File: src/rtl/z80fi_pkg.sv
// z80fi shared definitions: default widths, register slot
// offsets inside the REGW snapshot, collector state enum.
package z80fi_pkg;

  localparam int MAXLEN_DEF = 4;
  localparam int REGW_DEF   = 208;
  localparam int RW         = 16;

  // Bit offsets of each 16-bit register in the snapshot.
  localparam int OFF_AF  = 0 * RW;
  localparam int OFF_BC  = 1 * RW;
  localparam int OFF_DE  = 2 * RW;
  localparam int OFF_HL  = 3 * RW;
  localparam int OFF_AF2 = 4 * RW;
  localparam int OFF_BC2 = 5 * RW;
  localparam int OFF_DE2 = 6 * RW;
  localparam int OFF_HL2 = 7 * RW;
  localparam int OFF_IX  = 8 * RW;
  localparam int OFF_IY  = 9 * RW;
  localparam int OFF_SP  = 10 * RW;
  localparam int OFF_IR  = 11 * RW;
  localparam int OFF_IP  = 12 * RW;

  typedef enum logic {
    IDLE    = 1'b0,
    COLLECT = 1'b1
  } col_state_e;

  function automatic logic [RW-1:0] reg_at(
    input logic [REGW_DEF-1:0] regs,
    input int                  off
  );
    return regs[off +: RW];
  endfunction

endpackage

File: src/rtl/z80fi_byte_buffer.sv
// Instruction byte buffer: clear-and-load slot 0, write at count,
// saturate at MAXLEN with sticky overflow.
// Ports: i_clear opens, i_wr appends i_data; o_app_* expose the
// contents with this cycle's append applied (used for retire).
module z80fi_byte_buffer
  import z80fi_pkg::*;
#(
  parameter int MAXLEN = MAXLEN_DEF
) (
  input  logic                clk,
  input  logic                i_reset,
  input  logic                i_clear,
  input  logic                i_wr,
  input  logic [7:0]          i_data,
  output logic [8*MAXLEN-1:0] o_app_buf,
  output logic [2:0]          o_app_cnt,
  output logic                o_app_ovf
);

  logic [8*MAXLEN-1:0] r_buf;
  logic [2:0]          r_cnt;
  logic                r_ovf;

  always_comb begin
    o_app_buf = r_buf;
    o_app_cnt = r_cnt;
    o_app_ovf = r_ovf;
    if (i_wr) begin
      if (r_cnt == 3'(MAXLEN)) begin
        o_app_ovf = 1'b1;
      end else begin
        for (int k = 0; k < MAXLEN; k++) begin
          if (r_cnt == 3'(k))
            o_app_buf[8*k +: 8] = i_data;
        end
        o_app_cnt = r_cnt + 3'd1;
      end
    end
  end

  always_ff @(posedge clk) begin
    if (i_reset) begin
      r_buf <= '0;
      r_cnt <= '0;
      r_ovf <= 1'b0;
    end else if (i_clear) begin
      r_buf <= {{(8*(MAXLEN-1)){1'b0}}, i_data};
      r_cnt <= 3'd1;
      r_ovf <= 1'b0;
    end else begin
      r_buf <= o_app_buf;
      r_cnt <= o_app_cnt;
      r_ovf <= o_app_ovf;
    end
  end

endmodule

File: src/rtl/z80fi_insn_collector.sv
// z80fi producer: assembles one retirement packet per instruction
// from fetch-byte and retire strobes. Outputs registered, 1-cycle.
module z80fi_insn_collector
  import z80fi_pkg::*;
#(
  parameter int REGW   = REGW_DEF,
  parameter int MAXLEN = MAXLEN_DEF
) (
  input  logic                clk,
  input  logic                reset,
  input  logic                byte_valid,
  input  logic                byte_first,
  input  logic [7:0]          byte_data,
  input  logic                insn_done,
  input  logic [REGW-1:0]     regs_now,
  output logic                z80fi_valid,
  output logic [8*MAXLEN-1:0] z80fi_insn,
  output logic [2:0]          z80fi_insn_len,
  output logic [REGW-1:0]     z80fi_regs_in,
  output logic [REGW-1:0]     z80fi_regs_out,
  output logic                z80fi_error
);

  col_state_e r_state;
  col_state_e w_state_nxt;

  logic                r_valid;
  logic                r_error;
  logic [8*MAXLEN-1:0] r_insn;
  logic [2:0]          r_len;
  logic [REGW-1:0]     r_shadow;
  logic [REGW-1:0]     r_regs_in;
  logic [REGW-1:0]     r_regs_out;

  logic                w_open;
  logic                w_cont;
  logic                w_wr;
  logic                w_retire;
  logic                w_vld_nxt;
  logic                w_err_nxt;
  logic [8*MAXLEN-1:0] w_app_buf;
  logic [2:0]          w_app_cnt;
  logic                w_app_ovf;

  assign w_open = byte_valid & byte_first;
  assign w_cont = byte_valid & ~byte_first;
  // Continuation bytes only land while an instruction is open.
  assign w_wr   = w_cont & (r_state == COLLECT);

  z80fi_byte_buffer #(
    .MAXLEN (MAXLEN)
  ) u_buf (
    .clk       (clk),
    .i_reset   (reset),
    .i_clear   (w_open),
    .i_wr      (w_wr),
    .i_data    (byte_data),
    .o_app_buf (w_app_buf),
    .o_app_cnt (w_app_cnt),
    .o_app_ovf (w_app_ovf)
  );

  always_ff @(posedge clk) begin
    if (reset) r_state <= IDLE;
    else       r_state <= w_state_nxt;
  end

  always_comb begin
    w_state_nxt = r_state;
    w_retire    = 1'b0;
    w_vld_nxt   = 1'b0;
    w_err_nxt   = 1'b0;
    unique case (r_state)
      IDLE: begin
        if (insn_done || w_cont)
          w_err_nxt = 1'b1;
        if (w_open)
          w_state_nxt = COLLECT;
      end
      COLLECT: begin
        if (insn_done) begin
          // A same-cycle first byte opens the next one.
          w_retire    = 1'b1;
          w_vld_nxt   = 1'b1;
          w_err_nxt   = w_app_ovf;
          w_state_nxt = w_open ? COLLECT : IDLE;
        end else if (w_open) begin
          w_err_nxt = 1'b1;
        end
      end
      default: w_state_nxt = IDLE;
    endcase
  end

  always_ff @(posedge clk) begin
    if (reset) begin
      r_valid    <= 1'b0;
      r_error    <= 1'b0;
      r_insn     <= '0;
      r_len      <= '0;
      r_shadow   <= '0;
      r_regs_in  <= '0;
      r_regs_out <= '0;
    end else begin
      r_valid <= w_vld_nxt;
      r_error <= w_err_nxt;
      if (w_open)
        r_shadow <= regs_now;
      if (w_retire) begin
        r_insn     <= w_app_buf;
        r_len      <= w_app_cnt;
        r_regs_in  <= r_shadow;
        r_regs_out <= regs_now;
      end
    end
  end

  assign z80fi_valid    = r_valid;
  assign z80fi_error    = r_error;
  assign z80fi_insn     = r_insn;
  assign z80fi_insn_len = r_len;
  assign z80fi_regs_in  = r_regs_in;
  assign z80fi_regs_out = r_regs_out;

endmodule

File: config.mk
export PLATFORM = asap7
export DESIGN_NAME = z80fi_insn_collector
export DESIGN_NICKNAME = d
export VERILOG_FILES = /design/src/rtl/z80fi_pkg.sv /design/src/rtl/z80fi_byte_buffer.sv /design/src/rtl/z80fi_insn_collector.sv
export SDC_FILE = /design/constraint.sdc
export NUM_CORES = 1
export LEC_CHECK = 0
export BUFFER_PORTS_ARGS = -buffer_cell BUFx2_ASAP7_75t_R
export CORE_ASPECT_RATIO = 1.5
export CORE_MARGIN = 1
export CORE_UTILIZATION = 50
export CORNER = BC
export CTS_CLUSTER_DIAMETER = 15
export DETAILED_ROUTE_END_ITERATION = 8
export PLACE_DENSITY = 0.78
export SLEW_MARGIN = 25
export SYNTH_ARGS = -nofsm -noshare
export SYNTH_HDL_FRONTEND = slang
export SYNTH_HIERARCHICAL = 1
export SYNTH_MINIMUM_KEEP_SIZE = 0
export SYNTH_SLANG_ARGS = --single-unit
File: constraint.sdc
# times in ps, capacitances in fF
create_clock -name clk -period 250 [get_ports clk]
set_input_delay 75 -clock clk [delete_from_list [all_inputs] [get_ports clk]]
set_output_delay 75 -clock clk [all_outputs]
set_load 1 [all_outputs]
File: asap7_excerpts/config.mk
# Excerpt of asap7/config.mk
# A value set with ?= is a default, which the design's own settings replace.
export DONT_USE_CELLS          = *x1p*_ASAP7* *xp*_ASAP7*
export DONT_USE_CELLS          += SDF* ICG*
export IO_PLACER_H             ?= M4
export IO_PLACER_V             ?= M5
export PLACE_DENSITY ?= 0.60
export MIN_ROUTING_LAYER       ?= M2
export MIN_CLK_ROUTING_LAYER   ?= M4
export MAX_ROUTING_LAYER       ?= M7
File: asap7_excerpts/tech.lef
# Excerpt of asap7/lef/asap7_tech_1x_201209.lef
LAYER M2
  TYPE ROUTING ;
  DIRECTION HORIZONTAL ;
  WIDTH 0.018 ;
  PITCH 0.045 0.036 ;
END M2
LAYER M3
  TYPE ROUTING ;
  DIRECTION VERTICAL ;
  PITCH 0.036 ;
  WIDTH 0.018 ;
END M3
LAYER M4
  TYPE ROUTING ;
  DIRECTION HORIZONTAL ;
  PITCH 0.048 ;
  WIDTH 0.024 ;
END M4
LAYER M5
  TYPE ROUTING ;
  DIRECTION VERTICAL ;
  PITCH 0.048 ;
  WIDTH 0.024 ;
END M5
LAYER M6
  TYPE ROUTING ;
  DIRECTION HORIZONTAL ;
  PITCH 0.064 ;
  WIDTH 0.032 ;
END M6
LAYER M7
  TYPE ROUTING ;
  DIRECTION VERTICAL ;
  PITCH 0.064 ;
  WIDTH 0.032 ;
  TYPE ROUTING ;
  DIRECTION VERTICAL ;
END M7
# Excerpt of asap7/lef/asap7sc7p5t_28_R_1x_220121a.lef
SITE asap7sc7p5t
  CLASS CORE ;
  SIZE 0.054 BY 0.270 ;
END asap7sc7p5t
File: asap7_excerpts/setRC.tcl
# Excerpt of asap7/setRC.tcl
# kohm/um and fF/um, for estimates until the routed wires are extracted.
set_layer_rc -layer M2 -resistance 4.62311E-02 -capacitance 1.84542E-01
set_layer_rc -layer M3 -resistance 3.63251E-02 -capacitance 1.53955E-01
set_layer_rc -layer M4 -resistance 2.03083E-02 -capacitance 1.89434E-01
set_layer_rc -layer M5 -resistance 1.93005E-02 -capacitance 1.71593E-01
set_layer_rc -layer M6 -resistance 1.18619E-02 -capacitance 1.76146E-01
set_layer_rc -layer M7 -resistance 1.25311E-02 -capacitance 1.47030E-01
set_wire_rc -signal -resistance 3.23151E-02 -capacitance 1.73323E-01
set_wire_rc -clock -resistance 5.13971E-02 -capacitance 1.44549E-01
File: asap7_excerpts/cells.lib
/* An excerpt, not the whole library; the values are those that the flow read. It holds, for a
   selection of cell families, the type with the most instances after synthesis (run 1). It also
   covers part of the worst setup path after layout (run 1). Some of that path's arcs have their
   delay table, in full. Further tables are examples, with their first few index points only. All
   files have the units and conditions of the first. Everything else is left out. */
/* asap7/lib/NLDM/asap7sc7p5t_AO_RVT_FF_nldm_211120.lib.gz */
library (asap7sc7p5t_AO_RVT_FF_nldm_211120) {
  delay_model : table_lookup;
  capacitive_load_unit (1,ff);
  leakage_power_unit : "1pW";
  time_unit : "1ps";
  voltage_unit : "1V";
  input_threshold_pct_fall : 50;
  input_threshold_pct_rise : 50;
  nom_temperature : 0;
  nom_voltage : 0.77;
  output_threshold_pct_fall : 50;
  output_threshold_pct_rise : 50;
  slew_lower_threshold_pct_fall : 10;
  slew_lower_threshold_pct_rise : 10;
  slew_upper_threshold_pct_fall : 90;
  slew_upper_threshold_pct_rise : 90;
  operating_conditions (PVT_0P77V_0C) {
    process : 1;
    temperature : 0;
    voltage : 0.77;
  }
  lu_table_template (delay_template_7x7_x1) {
    variable_1 : input_net_transition;
    variable_2 : total_output_net_capacitance;
  }
  cell (AO21x1_ASAP7_75t_R) {
    area : 0.08748;
    leakage_power () {
      value : 82.0151;
    }
    pin (Y) {
      direction : output;
      function : "(A1 * A2) + (B)";
      timing () {
        related_pin : "A1";
        timing_sense : positive_unate;
        timing_type : combinational;
        cell_fall (delay_template_7x7_x1) {
          index_1 ("5, 10, 20, 40, 80, 160, 320");
          index_2 ("0.72, 1.44, 2.88, 5.76, 11.52, 23.04, 46.08");
          values ( \
            "14.2571, 16.4411, 20.2241, 27.1479, 40.5492, 67.1766, 120.356", \
            "15.7496, 17.9323, 21.7202, 28.649, 42.0583, 68.6894, 121.87", \
            "18.6259, 20.8265, 24.6215, 31.5558, 44.9752, 71.6158, 124.8", \
            "22.8343, 25.0844, 28.9883, 36.0342, 49.4996, 76.1285, 129.303", \
            "28.8652, 31.261, 35.103, 42.2648, 55.7363, 82.5066, 135.692", \
            "37.7409, 40.306, 44.4185, 51.5643, 65.0574, 91.8543, 145.171", \
            "51.3679, 54.197, 58.655, 65.942, 79.5256, 106.239, 159.547" \
          );
        }
      }
    }
    pin (A1) {
      direction : input;
      capacitance : 0.620008;
    }
    pin (A2) {
      direction : input;
      capacitance : 0.634173;
    }
    pin (B) {
      direction : input;
      capacitance : 0.634463;
    }
  }
}
/* asap7/lib/NLDM/asap7sc7p5t_INVBUF_RVT_FF_nldm_220122.lib.gz */
library (asap7sc7p5t_INVBUF_RVT_FF_nldm_211120) {
  lu_table_template (delay_template_7x7_x1) {
    variable_1 : input_net_transition;
    variable_2 : total_output_net_capacitance;
  }
  cell (BUFx6f_ASAP7_75t_R) {
    area : 0.1458;
    pin (Y) {
      direction : output;
      function : "A";
      timing () {
        related_pin : "A";
        timing_sense : positive_unate;
        timing_type : combinational;
        cell_fall (delay_template_7x7_x1) {
          index_1 ("5, 10, 20, 40, 80, 160, 320");
          index_2 ("2.88, 5.76, 11.52, 23.04, 46.08, 92.16, 184.32");
          values ( \
            "11.6621, 13.293, 16.0337, 20.8956, 30.1405, 48.369, 84.7359", \
            "13.3651, 14.9841, 17.745, 22.5971, 31.841, 50.0699, 86.4332", \
            "16.4406, 18.0847, 20.795, 25.6444, 34.9128, 53.1437, 89.5148", \
            "20.8547, 22.59, 25.426, 30.38, 39.6808, 57.9089, 94.2168", \
            "27.0463, 28.9333, 31.9833, 37.1106, 46.4456, 64.7215, 101.006", \
            "35.7222, 37.8226, 41.1084, 46.4533, 55.8543, 74.0139, 110.301", \
            "48.2373, 50.5824, 54.2681, 60.1279, 69.7688, 87.9994, 124.265" \
          );
        }
      }
    }
    pin (A) {
      direction : input;
      capacitance : 1.33316;
    }
  }
  cell (INVx1_ASAP7_75t_R) {
    area : 0.04374;
    leakage_power () {
      value : 32.6162;
    }
    pin (Y) {
      direction : output;
      function : "!A";
    }
    pin (A) {
      direction : input;
      capacitance : 0.683716;
    }
  }
}
/* asap7/lib/NLDM/asap7sc7p5t_OA_RVT_FF_nldm_211120.lib.gz */
library (asap7sc7p5t_OA_RVT_FF_nldm_211120) {
  power_lut_template (power_template_7x7_x1) {
    variable_1 : input_transition_time;
    variable_2 : total_output_net_capacitance;
  }
  cell (OA211x2_ASAP7_75t_R) {
    area : 0.11664;
    leakage_power () {
      value : 109.87;
    }
    pin (Y) {
      direction : output;
      function : "(A1 * B * C) + (A2 * B * C)";
      internal_power () {
        related_pin : "C";
        when : "(!A1 * A2 * B)";
        rise_power (power_template_7x7_x1) {
          index_1 ("5, 10, 20");
          index_2 ("1.44, 2.88");
          values ( \
            "0.241871, 0.248194", \
            "0.239628, 0.245737", \
            "0.236844, 0.242005" \
          );
        }
      }
    }
    pin (A1) {
      direction : input;
      capacitance : 0.541166;
    }
    pin (A2) {
      direction : input;
      capacitance : 0.570419;
    }
    pin (B) {
      direction : input;
      capacitance : 0.437017;
    }
    pin (C) {
      direction : input;
      capacitance : 0.447261;
    }
  }
}
/* asap7/lib/NLDM/asap7sc7p5t_SEQ_RVT_FF_nldm_220123.lib */
library (asap7sc7p5t_SEQ_RVT_FF_nldm_220123) {
  lu_table_template (delay_template_7x7) {
    variable_1 : input_net_transition;
    variable_2 : total_output_net_capacitance;
  }
  power_lut_template (passive_power_template_7x1) {
    variable_1 : input_transition_time;
  }
  cell (DFFHQNx1_ASAP7_75t_R) {
    area : 0.2916;
    leakage_power () {
      value : 150.698;
    }
    pin (QN) {
      direction : output;
      function : "IQN";
      timing () {
        related_pin : "CLK";
        timing_sense : non_unate;
        timing_type : rising_edge;
        cell_rise (delay_template_7x7) {
          index_1 ("5, 10, 20, 40, 80, 160, 320");
          index_2 ("0.72, 1.44, 2.88, 5.76, 11.52, 23.04, 46.08");
          values ( \
            "33.7549, 37.0862, 42.5329, 51.6495, 67.6078, 98.0141, 158.312", \
            "35.3278, 38.6193, 44.0722, 53.2093, 69.1807, 99.5755, 159.863", \
            "37.8917, 41.225, 46.6707, 55.7888, 71.7458, 102.15, 162.447", \
            "41.5975, 44.9369, 50.3807, 59.4977, 75.4545, 105.863, 166.15", \
            "46.4214, 49.7606, 55.2055, 64.3239, 80.2705, 110.691, 170.977", \
            "52.6827, 56.0193, 61.4665, 70.5944, 86.5556, 116.977, 177.287", \
            "60.1412, 63.481, 68.9239, 78.0464, 94.0076, 124.42, 184.711" \
          );
        }
      }
    }
    pin (CLK) {
      direction : input;
      capacitance : 0.52201;
      internal_power () {
        when : "(!D * !QN)";
        fall_power (passive_power_template_7x1) {
          index_1 ("5, 10");
          values ( \
            "0.729938, 0.724046" \
          );
        }
      }
    }
    pin (D) {
      direction : input;
      capacitance : 0.62135;
    }
    ff (IQN,IQNN) {
      clocked_on : "CLK";
      next_state : "!D";
    }
  }
}
### Cells and area after synthesis (run 1), for the excerpt's cell types

Instances and area:

| library cell | count | total area (um^2) |
|---|---|---|
| DFFHQNx1 | 698 | 203.537 |
| INVx1 | 692 | 30.268 |
| OA211x2 | 683 | 79.665 |
| AO21x1 | 466 | 40.766 |
| BUFx6f | 27 | 3.937 |
| types not in the excerpt (26) | 580 | 50.316 |
| all cells | 3146 | 408.488 |

### Worst setup path after layout (run 1), arc by arc

With extracted wires. A load is pins plus wire; the timer also models wire resistance, so a delay can differ from the table's value at that load.

| start of the path | value |
|---|---|
| path kind | reg2reg |
| launch clock arrival | 78.5 ps |

Arc by arc:

| library cell | arc | transitions | input wire delay (ps) | input transition (ps) | fanout | load capacitance (fF) | arc delay (ps) |
|---|---|---|---|---|---|---|---|
| DFFHQNx1 | CLK->QN | rise->rise | 0.0 | 15.5 | 3 | 7.23 | 58.4 |
| INVx8 | A->Y | rise->fall | 0.6 | 51.9 | 12 | 13.41 | 14.3 |
| BUFx6f | A->Y | fall->fall | 0.9 | 21.5 | 17 | 20.28 | 21.0 |
| BUFx6f | A->Y | fall->fall | 10.8 | 39.7 | 61 | 48.53 | 25.5 |
| AO21x1 | A1->Y | fall->fall | 45.7 | 146.1 | 1 | 0.63 | 35.9 |
| OA211x2 | B->Y | fall->fall | 0.1 | 9.7 | 1 | 0.71 | 25.6 |

| at the end point | value |
|---|---|
| arrival time | 317.2 ps |
| required time | 322.7 ps |
| setup slack | 5.5 ps |

==> results of run 1 <==
## layer usage
metal  track usage  wire length (µm)  vias up
M4          0.0489              1460      383
M3           0.240              4670     2383
M7               0                 0        -
M1               -                 -    11462
M6               0                 0        0
M2           0.280              3490    16093
M5          0.0255               376        6
## per-stage QoR
| stage | power, mW | instances | area (µm²) | TNS, ps | setup WS [ps] |
|---|---|---|---|---|---|
| final | 8.70 | 3956 | 467 | 0 | 5.47 |
| after global routing | 8.87 | 3956 | 467 | 0 | 13.8 |
| after CTS | 8.73 | 3956 | 467 | 0 | 20.0 |
| after detailed placement | 5.88 | 3900 | 453 | -2.57 | -0.622 |
| after global placement | 5.88 | 3900 | 453 | -4.56 | -1.06 |
| after floorplan | 5.56 | 3146 | 408 | 0 | 4.61 |
## power by group through the flow
stage	Combinational [mW]	Clock, mW	Sequential (mW)
after floorplan	0.881	0	4.68
after global placement	1.20	0	4.68
after detailed placement	1.20	0	4.68
after CTS	1.21	2.98	4.54
after global routing	1.26	3.07	4.54
final	1.21	2.96	4.53
## area by class of cell
type                            count  share of cell area
Multi-Input combinational cell   1466               0.321
Timing Repair Buffer              783               0.132
Tap cell                          258              0.0161
Clock inverter                      9             0.00193
Inverter                          695              0.0655
Clock buffer                       47              0.0280
Sequential cell                   698               0.435
## synth_stat cells (all sizes together) (4+ instances only)
cell    count
BUF       287
NOR2       14
AO21      470
DFFHQN    698
OAI21       8
AND3        5
NAND2       4
OA211     683
OR2       211
OR4         9
OR3        16
AND2        5
INV       695
AOI21       8
OA21       28
## state kept, by name, indices dropped and copies added (netlist names)
name	count
u_buf/r_buf	32
u_buf/r_cnt	3
u_buf/r_ovf	1
z80fi_regs_out	208
z80fi_insn_len	3
r_state	1
z80fi_valid	1
z80fi_error	1
z80fi_insn	32
z80fi_regs_in	208
r_shadow	208
## kinds of logic after synthesis
family                 synth area share
and+or+nand+nor                  0.0591
AOI/OAI and AO/OA                 0.308
DFF                               0.498
buffers and inverters             0.134
## worst paths after layout
check | start | to | slack, ps | cells after the start
worst min-delay path | regs_now[82] | z80fi_regs_out[82]$_SDFFE_PP0P_ | 11 | 2
worst max-delay path | r_state$_SDFF_PP0_ | z80fi_regs_in[71]$_SDFFE_PP0P_ | 5 | 5
worst min register to register | r_shadow[6]$_SDFFE_PP0P_ | z80fi_regs_in[6]$_SDFFE_PP0P_ | 41 | 2
worst max register to register | r_state$_SDFF_PP0_ | z80fi_regs_in[71]$_SDFFE_PP0P_ | 5 | 5
==> flow_metrics.env, run 1 <==
export IMPL_start_util=0.504
export IMPL_path_clk_slew_ps=23
export IMPL_postCtsSetupBuffers=0
export IMPL_fp_row_count=129
export IMPL_drt_initial_drc_count=898
export IMPL_synth_avg_cell_area_um2=0.130
export IMPL_end_kind="flop"
export IMPL_fill_cells=3965
export IMPL_rsz0062_at_grt="no"
export IMPL_worst_pin_slew_ps=214
export IMPL_cts_hold_buffers=0
export IMPL_mostFrequentLayoutCell="DFFHQNx1"
export IMPL_ys_types=31
export IMPL_maxCapViolCount=0
export IMPL_vdd_drop_max_v=0.00844
export IMPL_setup_violations=0
export IMPL_area_delta_synth_final_pct=14.4
export IMPL_fp_dieW_um=25.3
export IMPL_p_clk_frac=0.340
export IMPL_status="finished clean"
export IMPL_firstDrtPassIters=8
export IMPL_min_path_type="in2reg"
export IMPL_cpLargestDelayFamily="compound AO/OA/AOI/OAI gates"
export IMPL_hold_slack_ps=11.0
export IMPL_mostFrequentLayoutCells="DFFHQNx1 (698), INVx1 (692), OA211x2 (683)"
export IMPL_cpMostUsedCell="BUFx6f"
export IMPL_finalHoldViolCount=0
export IMPL_via_per_inst=7.67
export IMPL_syn_area_um2=408
export IMPL_wire_per_inst_um=2.53
export IMPL_p_int_mw=6.61
export IMPL_core_area_um2=811
export IMPL_cp_num_buf_inv=3
export IMPL_crit_path_top_delay_cell="DFFHQNx1"
export IMPL_clkSinkCount=698
export IMPL_async_reset_ff_frac=0
export IMPL_die_area_um2=938
export IMPL_seq_area_frac_synth=0.498
export IMPL_power_net_switching_mw=2.09
export IMPL_synth_top_area_cell="DFFHQNx1"
export IMPL_multiInputGateArea_um2=150
export IMPL_seq_area_um2=204
export IMPL_p_seq_frac=0.521
export IMPL_grt_start_max_net_pins=101
export IMPL_slowest_delay_ps=58
export IMPL_yosys_area_top_type_share=0.498
export IMPL_synth_warnings=33
export IMPL_synth_nets=3367
export IMPL_crit_fanout=61
export IMPL_h_tree_depth=1
export IMPL_required_ps=323
export IMPL_final_util=0.577
export IMPL_fin_crit_ps=245
export IMPL_root_buffer="BUFx8"
export IMPL_grt_pass1_vias=26789
export IMPL_io_buffers=673
export IMPL_clk_latency_ps=84
export IMPL_fp_dieH_um=37.0
export IMPL_ctsResizeCount=0
export IMPL_grt_use_total=0.122
export IMPL_slew_violations=0
export IMPL_ys_seq_elements=698
export IMPL_crit_path_start_kind="flop"
export IMPL_cts_max_path_buffers=3
export IMPL_cts_inserted_buffers=31
export IMPL_cp_cell_sequence="INVx8 -> BUFx6f -> BUFx6f -> AO21x1 -> OA211x2"
export IMPL_timing_final_crit_share=0.978
export IMPL_synth_area_top_cells="DFFHQNx1 (50%), OA211x2 (20%), AO21x1 (10%), INVx1 (7.4%), OR2x2 (4.5%)"
export IMPL_critPathKind="reg2reg"
export IMPL_worst_clock_skew_ps=10.0
export IMPL_layout_nets=3896
export IMPL_drc=0
export IMPL_routed_wirelength_um=10000
export IMPL_p_per_area_mw_per_mm2=18600
export IMPL_ant_nets=0
export IMPL_vias=30327
export IMPL_diodes=0
export IMPL_grt_pass1_wl_um=14900
export IMPL_switching_share=0.240
export IMPL_gp_congestion=0.595
export IMPL_synth_ff_type="DFFHQNx1"
export IMPL_drive_above_1_share=0.482
export IMPL_p_leak_nw=320
export IMPL_combPwrFrac=0.139
export IMPL_hpwl_um=7160
export IMPL_slew_headroom=0.333
export IMPL_boundaryPins=674
export IMPL_fmax_mhz=4090
export IMPL_cts_tree="built"
export IMPL_grt_overflow=0
export IMPL_syn_inst=3146
export IMPL_critPathArrivalTime_ps=317
No activity file was read; power rests on OpenSTA's default activity.
==> run 2, diff against run 1 <==
--- a/config.mk
+++ b/config.mk
@@ -10,7 +10,7 @@
 export CORE_MARGIN = 1
 export CORE_UTILIZATION = 50
 export CORNER = BC
-export CTS_CLUSTER_DIAMETER = 15
+export CTS_CLUSTER_DIAMETER = 10
 export DETAILED_ROUTE_END_ITERATION = 8
 export PLACE_DENSITY = 0.78
 export SLEW_MARGIN = 25
==> constraint.sdc (replaced) <==
# times in ps, capacitances in fF
create_clock -name clk -period 250 [get_ports clk]
set_input_delay 12.5 -clock clk [delete_from_list [all_inputs] [get_ports clk]]
set_output_delay 12.5 -clock clk [all_outputs]
set_load 1 [all_outputs]
==> run 2 against run 1 <==
Effect of this change:
- the run now ends with setup timing unresolved
- clock power up 6.8%
- non-clock buffer count up 835
- fmax down 4.8%
- largest cell class unchanged
- critical path type unchanged
- routed wire length up 19%
==> flow_metrics.env, run 2 (same netlist as run 1, synthesis figures left out) <==
export IMPL_cts_inserted_buffers=34
export IMPL_place_ws_ps=21.3
export IMPL_start_util=0.504
export IMPL_postCtsSetupBuffers=0
export IMPL_h_tree_depth=2
export IMPL_reg2reg_depth=6
export IMPL_crit_fanout=75
export IMPL_firstDrtPassIters=4
export IMPL_diodes=0
export IMPL_area_delta_synth_final_pct=29.6
export IMPL_via_per_inst=7.44
export IMPL_grt_start_max_net_pins=106
export IMPL_clk_latency_ps=74
export IMPL_p_per_area_mw_per_mm2=17400
export IMPL_die_area_um2=938
export IMPL_final_util=0.653
export IMPL_fp_dieH_um=37.0
export IMPL_cp_num_buf_inv=4
export IMPL_vias=35696
export IMPL_routed_wirelength_um=11900
export IMPL_slew_violations=0
export IMPL_fp_dieW_um=25.3
export IMPL_wire_per_inst_um=2.48
export IMPL_violations="setup timing"
export IMPL_rsz0062_at_grt="no"
export IMPL_layout_nets=4734
export IMPL_end_kind="flop"
export IMPL_maxCapViolCount=0
export IMPL_worst_clock_skew_ps=8.61
export IMPL_holdPathEnd="u_buf/r_buf[25]$_SDFF_PP0_"
export IMPL_fmax_mhz=3890
export IMPL_clkSinkCount=698
export IMPL_worst_pin_slew_ps=180
export IMPL_root_buffer="BUFx8"
export IMPL_grt_use_total=0.141
export IMPL_crit_path_start_kind="flop"
export IMPL_critPathArrivalTime_ps=321
export IMPL_worst_hold_startpoint="byte_data[1]"
export IMPL_cpLargestDelayFamily="buffers and inverters"
export IMPL_gp_congestion=0.600
export IMPL_path_clk_slew_ps=19
export IMPL_mostFrequentLayoutCell="BUFx2"
export IMPL_status="finished with violations"
export IMPL_drive_above_1_share=0.578
export IMPL_fin_crit_ps=257
export IMPL_critPathKind="reg2reg"
export IMPL_totalPowerFinal_mw=9.21
export IMPL_cts_max_path_buffers=3
export IMPL_grt_pass1_vias=31684
export IMPL_min_path_type="in2reg"
export IMPL_core_area_um2=811
export IMPL_drc=0
export IMPL_grt_pass1_wl_um=17200
export IMPL_vdd_drop_max_v=0.00779
export IMPL_required_ps=314
export IMPL_mostFrequentLayoutCells="BUFx2 (1554), DFFHQNx1 (697), INVx1 (692)"
export IMPL_r2r_end="z80fi_regs_out[68]$_SDFFE_PP0P_"
export IMPL_slew_headroom=0.437
export IMPL_drt_initial_drc_count=1090
export IMPL_p_leak_nw=360
export IMPL_boundaryPins=674
export IMPL_cp_cell_sequence="INVx8 -> BUFx3 -> BUFx6f -> AO21x1 -> OA211x2 -> BUFx2"
export IMPL_ant_nets=0
export IMPL_wl_m4_um=1910
export IMPL_rrSetupSlack_ps=-7
export IMPL_wl_m3_um=5900
export IMPL_crit_path_top_delay_cell="DFFHQNx2"
export IMPL_holdPathStages=5
export IMPL_finalHoldViolCount=0
export IMPL_timing_rr_start="r_state$_SDFF_PP0_"
export IMPL_setup_tns_ps=-78.1
export IMPL_timing_final_ws_setup_ps=-6.86
export IMPL_route_layer_m2_wl_um=3550
export IMPL_setup_violations=20
export IMPL_hpwl_um=6850
export IMPL_fp_row_count=129
export IMPL_io_buffers=673
export IMPL_slowest_delay_ps=55
export IMPL_timing_final_crit_share=1.03
export IMPL_grt_overflow=0
export IMPL_cts_tree="built"
==> run 2: cell types whose count changed in the layout (fill, tap and decap cells not counted), moves of 2 or more <==
cell | previous run | this run
BUFx2 | 675 | 1554
BUFx12 | 5 | 1
BUFx3 | 66 | 39
BUFx24 | 5 | 7
BUFx6f | 43 | 23
INVx5 | 0 | 2
BUFx8 | 4 | 6
BUFx16f | 28 | 34
==> run 2: per-layer routing <==
metal,track usage,up-vias,share of wire
M5,0.0335,10,0.044
M2,0.302,18384,0.30
M1,-,13141,-
M3,0.296,3600,0.50
M7,0.0000594,-,0.00050
M6,0.000465,4,0.00034
M4,0.0542,557,0.16
==> run 2: power breakdown <==
part	switching, mW	total (mW)	internal (mW)
combinational	0.683	1.51	0.829
clock	1.51	3.16	1.64
sequential	0.0660	4.54	4.48
total	2.26	9.21	6.95
==> run 2: stage by stage <==
stage	hold WS [ps]	cell area [µm²]	instances
after floorplan	12.9	408	3146
after global placement	36.0	449	3854
after detailed placement	36.1	449	3854
after CTS	-30.4	522	4700
after global routing	0.617	529	4797
final	6.30	529	4797
==> run 2: how the worst max path moves through the flow <==
stage / from / to / slack (ps) / cells after the start
4_1_cts: r_state$_SDFF_PP0_ / u_buf/r_buf[0]$_SDFF_PP0_ / 10 / 8
2_1_floorplan: r_state$_SDFF_PP0_ / z80fi_insn[3]$_SDFFE_PP0P_ / 5 / 10
5_1_grt: r_state$_SDFF_PP0_ / z80fi_regs_out[165]$_SDFFE_PP0P_ / 0.8 / 6
3_5_place_dp: r_state$_SDFF_PP0_ / z80fi_error$_SDFF_PP0_ / 21 / 8
3_3_place_gp: r_state$_SDFF_PP0_ / z80fi_error$_SDFF_PP0_ / 22 / 8
6_report: r_state$_SDFF_PP0_ / z80fi_regs_out[68]$_SDFFE_PP0P_ / -7 / 6
==> run 2: tightest hold or removal path, stage by stage <==
cell and delay, ps:
BUFx2 11, BUFx2 12, BUFx2 13, BUFx2 20, OA211x2 24
==> run 2: layout make-up <==
type	count	area, µm²
clock buffer	50	14.2
clock inverter	12	1.74
fill	3113	281
inverter	695	30.6
multi-input combinational	1466	150
sequential	698	204
tap	258	7.52
timing repair buffer	1618	122
==> run 2: what timing repair did <==
item                       in CTS  in global routing
setup endpoints to repair       0                 13
gates resized for setup         0                  2
hold buffers                  784                 95
hold endpoints to repair      492                153
